**src/rtl/spi_clk_pkg.sv**
```systemverilog
// Shared definitions for the SPI clock generator.
// Contents:
//   sck_state_t  - state of the gated serial clock controller (IDLE/RUN/STOP)
//   DEF_*_HALF   - default half-period lengths in clk50M cycles
//   cnt_width()  - counter width needed for a given half-period length
package spi_clk_pkg;

    typedef enum logic [1:0] {
        IDLE = 2'd0,
        RUN  = 2'd1,
        STOP = 2'd2
    } sck_state_t;

    localparam int DEF_CLK_HALF = 1;   // 25 MHz from 50 MHz
    localparam int DEF_SCK_HALF = 2;   // 12.5 MHz from 50 MHz

    // A counter spanning 0..half-1 needs at least one bit, even when half is 1.
    function automatic int cnt_width(input int half);
        return (half > 1) ? $clog2(half) : 1;
    endfunction

endpackage

```
**src/rtl/clk_div_half.sv**
```systemverilog
// Half-period counter with a toggling phase output.
// Ports:
//   clk50M   in   source clock, rising-edge logic
//   rst_n    in   asynchronous active-low reset (counter and phase to 0)
//   cnt_en   in   advance the counter this cycle
//   cnt_clr  in   force the counter to 0 (takes priority over cnt_en)
//   wrap     out  high in the cycle the counter sits on its last value while
//                 enabled, i.e. the edge that will toggle phase
//   phase    out  registered phase bit, toggles once every HALF enabled cycles
module clk_div_half
    import spi_clk_pkg::*;
#(
    parameter int HALF = 1              // must be >= 1
) (
    input  logic clk50M,
    input  logic rst_n,
    input  logic cnt_en,
    input  logic cnt_clr,
    output logic wrap,
    output logic phase
);

    localparam int              CW   = cnt_width(HALF);
    localparam logic [CW-1:0]   LAST = CW'(HALF - 1);

    logic [CW-1:0] cnt;

    assign wrap = cnt_en && !cnt_clr && (cnt == LAST);

    always_ff @(posedge clk50M or negedge rst_n) begin
        if (!rst_n) begin
            cnt   <= '0;
            phase <= 1'b0;
        end else if (cnt_clr) begin
            cnt   <= '0;
        end else if (cnt_en) begin
            if (cnt == LAST) begin
                cnt   <= '0;
                phase <= ~phase;
            end else begin
                cnt   <= cnt + CW'(1);
            end
        end
    end

endmodule

```
**src/rtl/spi_clk_gen.sv**
```systemverilog
// SPI clock generator: free-running divided system clock plus a gated SPI
// serial clock with glitch-free start and stop.
// Ports:
//   clk50M     in   50 MHz board clock, all logic on its rising edge
//   rst_n      in   asynchronous active-low reset
//   enable     in   request for sck to run, sampled on clk50M rising edge
//   clk        out  free-running clock, half-period CLK_HALF clk50M cycles
//   sck        out  gated SPI clock, half-period SCK_HALF cycles, idles at CPOL
//   sck_lead   out  registered strobe in the cycle sck leaves CPOL
//   sck_trail  out  registered strobe in the cycle sck returns to CPOL
module spi_clk_gen
    import spi_clk_pkg::*;
#(
    parameter int CLK_HALF = DEF_CLK_HALF,  // must be >= 1
    parameter int SCK_HALF = DEF_SCK_HALF,  // must be >= 1
    parameter bit CPOL     = 1'b0
) (
    input  logic clk50M,
    input  logic rst_n,
    input  logic enable,
    output logic clk,
    output logic sck,
    output logic sck_lead,
    output logic sck_trail
);

    sck_state_t state;

    logic clk_phase;
    logic clk_wrap_unused;
    logic sck_run;
    logic sck_wrap;
    logic sck_phase;
    logic sck_phase_nxt;

    // System clock divider: always counting, never cleared.
    clk_div_half #(
        .HALF    (CLK_HALF)
    ) u_clk_div (
        .clk50M  (clk50M),
        .rst_n   (rst_n),
        .cnt_en  (1'b1),
        .cnt_clr (1'b0),
        .wrap    (clk_wrap_unused),
        .phase   (clk_phase)
    );

    // Serial clock divider: held at 0 in IDLE so every start begins a fresh
    // full half-period. STOP is only ever occupied with the phase away from
    // idle, so any toggle there is the one that brings sck back to CPOL.
    assign sck_run = (state != IDLE);

    clk_div_half #(
        .HALF    (SCK_HALF)
    ) u_sck_div (
        .clk50M  (clk50M),
        .rst_n   (rst_n),
        .cnt_en  (sck_run),
        .cnt_clr (!sck_run),
        .wrap    (sck_wrap),
        .phase   (sck_phase)
    );

    assign sck_phase_nxt = sck_phase ^ sck_wrap;

    assign clk = clk_phase;
    // Phase resets to 0 asynchronously, so sck snaps to CPOL on reset.
    assign sck = CPOL ^ sck_phase;

    always_ff @(posedge clk50M or negedge rst_n) begin
        if (!rst_n) begin
            state     <= IDLE;
            sck_lead  <= 1'b0;
            sck_trail <= 1'b0;
        end else begin
            // Strobes land on the same edge as the phase toggle they describe.
            sck_lead  <= sck_wrap && !sck_phase;
            sck_trail <= sck_wrap &&  sck_phase;

            case (state)
                IDLE: begin
                    if (enable)
                        state <= RUN;
                end
                RUN: begin
                    // Stopping with sck already back at idle needs no further
                    // toggle; otherwise finish the active half-period in STOP.
                    if (!enable)
                        state <= sck_phase_nxt ? STOP : IDLE;
                end
                STOP: begin
                    if (enable)
                        state <= RUN;
                    else if (!sck_phase_nxt)
                        state <= IDLE;
                end
                default: state <= IDLE;
            endcase
        end
    end

endmodule

```
**config.mk**
```make
export PLATFORM = asap7
export DESIGN_NAME = spi_clk_gen
export DESIGN_NICKNAME = d
export VERILOG_FILES = /design/src/rtl/spi_clk_pkg.sv /design/src/rtl/clk_div_half.sv /design/src/rtl/spi_clk_gen.sv
export SDC_FILE = /design/constraint.sdc
export NUM_CORES = 1
export LEC_CHECK = 0
export BUFFER_PORTS_ARGS = -buffer_cell BUFx2_ASAP7_75t_R
export CAP_MARGIN = 40
export CORE_AREA = 2 2 6.1 6.3
export CORNER = BC
export CTS_BUF_LIST = BUFx2_ASAP7_75t_R BUFx4_ASAP7_75t_R BUFx8_ASAP7_75t_R
export DETAILED_ROUTE_END_ITERATION = 7
export DIE_AREA = 0 0 8.1 8.3
export GPL_TIMING_DRIVEN = 0
export SYNTH_ARGS = -nofsm -noshare
export SYNTH_HDL_FRONTEND = slang
export SYNTH_SLANG_ARGS = --single-unit
export TNS_END_PERCENT = 10
```
**constraint.sdc**
```tcl
# times in ps, capacitances in fF
create_clock -name clk50M -period 90 [get_ports clk50M]
set_input_delay 13.5 -clock clk50M [delete_from_list [all_inputs] [get_ports clk50M]]
set_output_delay 13.5 -clock clk50M [all_outputs]
set_load 2 [all_outputs]
```
==> reports/metrics.yaml, run 1 <==
cts_buffers: 3
grt_pass1_vias: 260
fp.dieH_um: 8.30
grt_use_total: 0.0150
crit_type: "reg2out"
yosys.area.top_type_share: 0.650
ys_ff_latch: 7
setup_violations: 10
fin_util: 0.406
hpwl_um: 47.2
grt_max_degree: 8
p_leak_nw: 2.80
post_drt_wl_per_cell_um: 0.855
fmax_mhz: 8960
start_kind: "flip-flop"
path_cells: "INVx2 -> BUFx3"
drt_iter0_drc: 0
slowest_delay_ps: 47
clk_pin_slew_ps: 11
crit_family: "flip-flops"
drt-total-wl_um: 65
numPortBuffers: 6
powerDensity_nw_per_um2: 75100
numClockSinks: 7
postSynthAreaPerCell_sq_um: 0.177
n_antenna_cell: 0
tightest_slew_ps: 39.9
core_area_sq_um: 16.2
cp.required_ps: 77
drtPass1Iterations: 1
rsz0062_at_grt: "true"
vias: 276
routabilityCongestion: 0.475
yosysWarnings: 1
initial_utilization: 0.252
row_count: 15
failed_checks: "setup timing"
syn_inst: 23
tritoncts: "done"
slew_headroom: 0.875
seq_area_sq_um: 2.65
grt_pass1_wl_um: 115
worst_clock_skew_ps: 1.13
fillers: 87
min_period_ps: 112
drive_above_1_share: 0.435
clockRootBuffer: "BUFx2"
setup_ws_ps: -21.6
placed_area_sq_um: 5.66
final_area_sq_um: 6.58
critPathMaxFanout: 2
tns_ps: -146
place_inst: 65
synth_top_area_cell: "DFFASRHQNx1"
path_buf_inv: 2
grt-ovfl-total: 0
status: "finished, violations left"
hold_viol: 0
cts_htree_levels: 1
nets: 50
fp.dieW_um: 8.10
synth_area_sq_um: 4.08
synth.lib_cells_used.distinct: 11
die_area_sq_um: 67.2
fin_crit_sh: 1.24
drv_cap: 0
synth-seq-area-share: 0.650
clock_path_buffers: 2
area_growth_pct: 61.1
drv_slew: 0
dp_slack_ps: -20.1
io_pins: 7
multiInputGateArea_sq_um: 1.11
cp_data_arrival_time_ps: 98
insertion_delay_ps: 27
cp-end-kind: "output port"
ant_nets: 0
layoutNonFillerInstCount: 76
via_per_inst: 3.63
hold_slack_ps: 4.31
hold_path_class: "in2async"
drc: 0
critPathSlowestCell: "DFFASRHQNx1"
peakVddDrop_mv: 13.0
synthTopCellsByArea: "DFFASRHQNx1 65%, XOR2x1 8.6%, INVx1 5.4%, NOR2x1 4.3%, XNOR2x1 4.3%"
p_total_uw: 494
## registers in the layout, summed over array words and instances (netlist names)
name	count
state	2
sck_lead	1
sck_trail	1
u_clk_div.phase	1
u_sck_div.cnt	1
u_sck_div.phase	1
## kinds of logic after synthesis
kind of cell | Yosys count | share of synthesized area
other | 1 | 0.0107
buffers and inverters | 6 | 0.0679
xor gates and xnor gates | 3 | 0.129
AOI/OAI and AO/OA | 3 | 0.0786
and+or+nand+nor | 3 | 0.0643
DFF | 7 | 0.650
## tightest hold or removal path, cell delays in order
cell and delay [ps]:
BUFx2 10, BUFx2 11, BUFx2 19
## Yosys cell counts (all sizes together)
cell type and number:
INV 6, AOI21 1, TIEHI 1, DFFASRHQN 7
OA21 1, AND3 1, NOR2 2, XNOR2 1
AO21 1, XOR2 2
## layer usage
metal,share of wire,routed length (um),global-route usage,vias up
M1,-,-,-,98
M2,0.40,26,0.0255,156
M3,0.42,27,0.0232,16
M4,0.14,9,0.0210,6
M5,0.015,1,0.00622,0
M6,0,0,0,0
M7,0,0,0,-
## path summary, 6_finish.rpt
kind,from,to,slack [ps],depth (start not counted)
max reg2reg,u_sck_div.phase,state[1],-22,3
min reg2reg,u_clk_div.phase,u_clk_div.phase,31,0
min,rst_n,u_clk_div.phase,4,3
max in group asynchronous,rst_n,u_sck_div.cnt,74,3
max,u_sck_div.phase,sck,-22,2
min in group clk50M,enable,state[0],9,3
## power by group
group | switching (mW) | leakage [nW] | internal (mW)
registers | 0.0318 | 0.805 | 0.150
logic | 0.0856 | 1.82 | 0.124
clock network | 0.0436 | 0.174 | 0.0585
total | 0.161 | 2.80 | 0.333
## cells in the final DEF (no fill, tap or decap)
cell,synthesis,layout
BUFx2,0,9
NOR2x1,2,2
AOI21x1,1,1
INVx2,1,1
AO21x2,1,1
XNOR2x1,1,1
TIEHIx1,1,7
OA21x2,1,1
DFFASRHQNx1,7,7
INVx1,5,5
XOR2x1,2,2
AND3x1,1,1
BUFx3,0,8
## final cells by class
class                           count  area share
Tie cell                            7      0.0466
Multi-Input combinational cell      9       0.169
Inverter                            6      0.0421
Sequential cell                     7       0.404
Timing Repair Buffer               13       0.162
Clock buffer                        4      0.0443
Tap cell                           30       0.133
## repair_timing
item / 4_1_cts / 5_1_grt
setup endpoints to repair: 9 / 10
setup buffers: 4 / 0
hold buffers: 3 / 0
resized for setup: 4 / 0
endpoints found under the hold margin: 9 / 0
pin swaps: 0 / 1
(Power assumes the default switching activity.)
==> run 2, diff against run 1 <==
- TNS_END_PERCENT: 10 -> 50
==> run 2 against run 1 <==
  * Worst hold slack better by 0.053 ps
  * Largest power group unchanged
  * Sequential power hardly changed
  * Register-to-register slack hardly changed
  * Combinational power is 3% higher
  * Die area stayed put
  * The flow still finishes with violations (setup timing)
  * Global-route usage is 0.063 points higher
  * Critical path depth stayed put
  * Utilization is 1.6 points higher
  * Non-clock buffer count is 3 higher
  * Flip-flop and latch count stayed put
==> reports/metrics.yaml, run 2 (synthesized netlist as in run 1, its figures left out) <==
status: "finished, violations left"  # unchanged
failed_checks: "setup timing"  # unchanged
via_per_inst: 3.48  # was 3.63
critPathMaxFanout: 2  # unchanged
area_growth_pct: 67.5  # was 61.1%
initial_utilization: 0.252  # unchanged
crit_type: "reg2out"  # unchanged
insertion_delay_ps: 27  # about the same
drtPass1Iterations: 3  # was 1
slew_headroom: 0.901  # was 0.875
tns_ps: -138  # was -146 ps
cts_buffers: 3  # unchanged
nets: 53  # was 50
grt_max_degree: 8  # unchanged
drt-total-wl_um: 66  # was 65 um
peakVddDrop_mv: 13.0  # about the same
die_area_sq_um: 67.2  # unchanged
grt_pass1_vias: 274  # was 260
routabilityCongestion: 0.475  # unchanged
drv_slew: 0  # unchanged
io_pins: 7  # unchanged
cts_htree_levels: 1  # unchanged
cp-end-kind: "output port"  # unchanged
cp.required_ps: 77  # about the same
p_total_uw: 499  # was 494 uW
core_area_sq_um: 16.2  # unchanged
clockRootBuffer: "BUFx2"  # unchanged
largest_register_ffs: 2  # unchanged
hold_viol: 0  # unchanged
tightest_slew_ps: 31.8  # was 39.9 ps
tritoncts: "done"  # unchanged
drive_above_1_share: 0.469  # was 0.435
regMostFlops: "state"  # unchanged
clock_path_buffers: 2  # unchanged
setup_ws_ps: -21.5  # was -21.6 ps
fin_crit_sh: 1.24  # about the same
p_leak_nw: 3.04  # was 2.80 nW
post_drt_wl_per_cell_um: 0.835  # was 0.855 um
grt_pass1_wl_um: 120  # was 115 um
ant_nets: 0  # unchanged
final_common_cell: "BUFx3"  # was BUFx2
setup_violations: 10  # unchanged
rsz0062_at_grt: "true"  # unchanged
layout_common_cells: "11 x BUFx3, 9 x BUFx2, 7 x DFFASRHQNx1, 7 x TIEHIx1, 5 x INVx1"  # was 9 x BUFx2, 8 x BUFx3, 7 x DFFASRHQNx1, 7 x TIEHIx1, 5 x INVx1
min_period_ps: 112  # about the same
row_count: 15  # unchanged
fp.dieH_um: 8.30  # unchanged
hold_path_class: "in2async"  # unchanged
drt_iter0_drc: 1  # was 0
numPortBuffers: 6  # unchanged
numClockSinks: 7  # unchanged
fp.dieW_um: 8.10  # unchanged
start_kind: "flip-flop"  # unchanged
grt_use_total: 0.0157  # was 0.0150
drc: 0  # unchanged
worst_clock_skew_ps: 1.17  # was 1.13 ps
drv_cap: 0  # unchanged
place_inst: 65  # unchanged
hpwl_um: 47.2  # unchanged
powerDensity_nw_per_um2: 73000  # was 75100 nW/um^2
fmax_mhz: 8970  # was 8960 MHz
grt-ovfl-total: 0  # unchanged
vias: 275  # was 276
clk_pin_slew_ps: 11  # about the same
n_antenna_cell: 0  # unchanged
layoutNonFillerInstCount: 79  # was 76
cp_data_arrival_time_ps: 98  # about the same
[run 2: cell count changes in the layout (fill, tap and decap cells not counted)]
cell   previous run  this run
BUFx3             8        11
[run 2: final cells by class]
class / count / area (sq um)
clock buffer: 4 / 0.292
fill: 90 / 9.35
inverter: 6 / 0.277
multi-input combinational: 9 / 1.11
sequential: 7 / 2.65
tap: 30 / 0.875
tie: 7 / 0.306
timing repair buffer: 16 / 1.33
[run 2: worst paths after layout]
| check | slack [ps] | from | to | cells after the start |
|---|---|---|---|---|
| worst max-delay path | -22 | u_sck_div.phase | sck | 2 |
| worst min-delay path | 4 | rst_n | u_clk_div.phase | 3 |
| worst max register to register | -21 | u_sck_div.phase | state[1] | 3 |
| worst min register to register | 44 | u_clk_div.phase | u_clk_div.phase | 1 |
| max in group asynchronous | 74 | rst_n | u_sck_div.cnt | 3 |
| min in group clk50M | 9 | enable | state[0] | 3 |
[run 2: repair_timing]
item / CTS / global route
setup buffers: 6 / 1
resized for setup: 4 / 0
hold endpoints to repair: 9 / 0
hold buffers: 3 / 0
pin swaps: 0 / 2
endpoints found under the setup margin: 9 / 10
[run 2: critical path, stage by stage, from the launching register on]
cell,delay [ps]
DFFASRHQNx1,47
INVx2,9
BUFx3,14
[run 2: metal layers]
layer,wire length (um),track usage
M6,0,0
M3,29,0.0265
M2,22,0.0245
M5,2,0.00622
M7,0,0
M4,12,0.0216
[run 2: where the power goes]
group	leakage, nW	internal, mW	switching (mW)
Clock	0.174	0.0584	0.0425
Sequential	0.805	0.150	0.0305
Combinational	2.06	0.130	0.0876
[run 2: through the flow]
stage / hold WS (ps) / instance area (sq um) / util / setup WS, ps
after global placement: 18.9 / 5.66 / 0.350 / -19.6
final: 4.36 / 6.84 / 0.423 / -21.5
after global routing: 5.13 / 6.84 / 0.423 / -24.5
after CTS: 4.30 / 6.75 / 0.417 / -20.6
after detailed placement: 18.7 / 5.66 / 0.350 / -20.1
after floorplan: -3.40 / 4.34 / - / -16.1
==> run 3, diff against run 2 <==
- clock period: 90 -> 104 ps (I/O delays scaled with it)
==> run 3 against run 2 <==
  * The run still ends with setup timing unresolved
  * Flip-flop and latch count is the same
  * Critical path type unchanged
  * Routed wire length grew 6.1%
  * Utilization is the same
  * Count of clock-buffer cells in the layout is the same
  * Setup slack gained 13 ps
  * Clock skew is essentially flat
==> reports/metrics.yaml, run 3 (synthesized netlist as in run 1, its figures left out) <==
via_per_inst: 3.67  # was 3.48
tritoncts: "done"  # unchanged
routabilityCongestion: 0.475  # unchanged
io_pins: 7  # unchanged
drt-total-wl_um: 70  # was 66 um
drt_iter0_drc: 0  # was 1
fin_crit_sh: 1.08
multiInputGateArea_sq_um: 1.11  # unchanged
drv_slew: 0  # unchanged
start_kind: "flip-flop"  # unchanged
hold_viol: 0  # unchanged
largest_register_ffs: 2  # unchanged
final_common_cell: "BUFx3"  # unchanged
area_growth_pct: 67.5  # unchanged
failed_checks: "setup timing"  # unchanged
regMostFlops: "state"  # unchanged
crit_type: "reg2out"  # unchanged
n_antenna_cell: 0  # unchanged
cts_htree_levels: 1  # unchanged
cp_data_arrival_time_ps: 97  # was 98 ps
grt_use_total: 0.0154  # was 0.0157
clock_path_buffers: 2  # unchanged
status: "finished, violations left"  # unchanged
insertion_delay_ps: 27  # about the same
grt_pass1_vias: 264  # was 274
cts_buffers: 3  # unchanged
fp.dieW_um: 8.10  # unchanged
post_drt_wl_per_cell_um: 0.886  # was 0.835 um
row_count: 15  # unchanged
vias: 290  # was 275
slew_headroom: 0.900  # was 0.901
hpwl_um: 47.2  # unchanged
critPathMaxFanout: 2  # unchanged
fp.dieH_um: 8.30  # unchanged
setup_violations: 4  # was 10
fin_util: 0.423  # unchanged
setup_ws_ps: -8.52  # was -21.5 ps
hold_path_class: "in2async"  # unchanged
min_period_ps: 113
grt_max_degree: 8  # unchanged
numClockSinks: 7  # unchanged
cp.required_ps: 88  # was 77 ps
clockRootBuffer: "BUFx2"  # unchanged
drc: 0  # unchanged
ant_nets: 0  # unchanged
drtPass1Iterations: 1  # was 3
p_leak_nw: 3.04  # unchanged
layout_common_cells: "11 x BUFx3, 9 x BUFx2, 7 x DFFASRHQNx1, 7 x TIEHIx1, 5 x INVx1"  # unchanged
initial_utilization: 0.252  # unchanged
numPortBuffers: 6  # unchanged
core_area_sq_um: 16.2  # unchanged
fillers: 91  # was 90
die_area_sq_um: 67.2  # unchanged
drv_cap: 0  # unchanged
tightest_slew_ps: 32.0  # was 31.8 ps
clk_pin_slew_ps: 11  # about the same
powerDensity_nw_per_um2: 63200  # was 73000 nW/um^2
drive_above_1_share: 0.469  # unchanged
cp-end-kind: "output port"  # unchanged
rsz0062_at_grt: "true"  # unchanged
nets: 53  # unchanged
worst_clock_skew_ps: 1.15  # was 1.17 ps
grt_pass1_wl_um: 117  # was 120 um
peakVddDrop_mv: 11.3  # was 13.0 mV
grt-ovfl-total: 0  # unchanged
dp_slack_ps: -6.10  # was -20.1 ps
fmax_mhz: 8890
seq_area_sq_um: 2.65  # unchanged
[run 3: per-layer routing]
metal  track usage  up-vias  wire length (um)
M2          0.0250      160                26
M3          0.0251       19                32
M4          0.0210        7                 9
M5         0.00622        0                 1
M1               -      104                 -
M7               0        -                 0
M6               0        0                 0
[run 3: path summary, 6_finish.rpt]
check	start	depth (start not counted)	endpoint	slack, ps
hold / removal	rst_n	3	u_clk_div.phase	7
min in group clk50M	enable	3	state[0]	11
hold reg to reg	u_clk_div.phase	1	u_clk_div.phase	44
setup / recovery	u_sck_div.phase	2	sck	-9
max in group asynchronous	rst_n	3	u_sck_div.cnt	85
setup reg to reg	u_sck_div.phase	3	state[1]	-6
[run 3: critical path, cell delays in order (launching register included)]
cell and delay (ps):
DFFASRHQNx1 46, INVx2 9, BUFx3 14
[run 3: layout make-up]
class,instances,share of cell area
timing repair buffer,16,0.194
tie,7,0.0448
inverter,6,0.0405
sequential,7,0.388
clock buffer,4,0.0426
tap,30,0.128
multi-input combinational,9,0.162
[run 3: stage by stage]
stage / power, mW / hold slack, ps / std cells / TNS (ps) / cell area (sq um)
CTS: 0.421 / 6.40 / 77 / -22.2 / 6.65
detailed placement: 0.290 / 20.8 / 65 / -11.7 / 5.66
finish: 0.432 / 6.83 / 79 / -21.7 / 6.84
global placement: 0.289 / 21.0 / 65 / -10.3 / 5.66
floorplan: 0.261 / -1.30 / 29 / -2.11 / 4.34
global route: 0.446 / 7.23 / 79 / -38.6 / 6.84
[run 3: power breakdown]
group	internal (mW)	total (mW)	switching [mW]
clock network	0.0506	0.0875	0.0369
logic	0.112	0.189	0.0766
registers	0.130	0.156	0.0258
total	0.293	0.432	0.139
[run 3: timing repair]
| action | in CTS | in global routing |
|---|---|---|
| pin swaps | 0 | 2 |
| hold buffers | 3 | 0 |
| hold endpoints to repair | 8 | 0 |
| gates resized for setup | 3 | 1 |
| setup endpoints to repair | 7 | 9 |
| setup buffers | 5 | 2 |
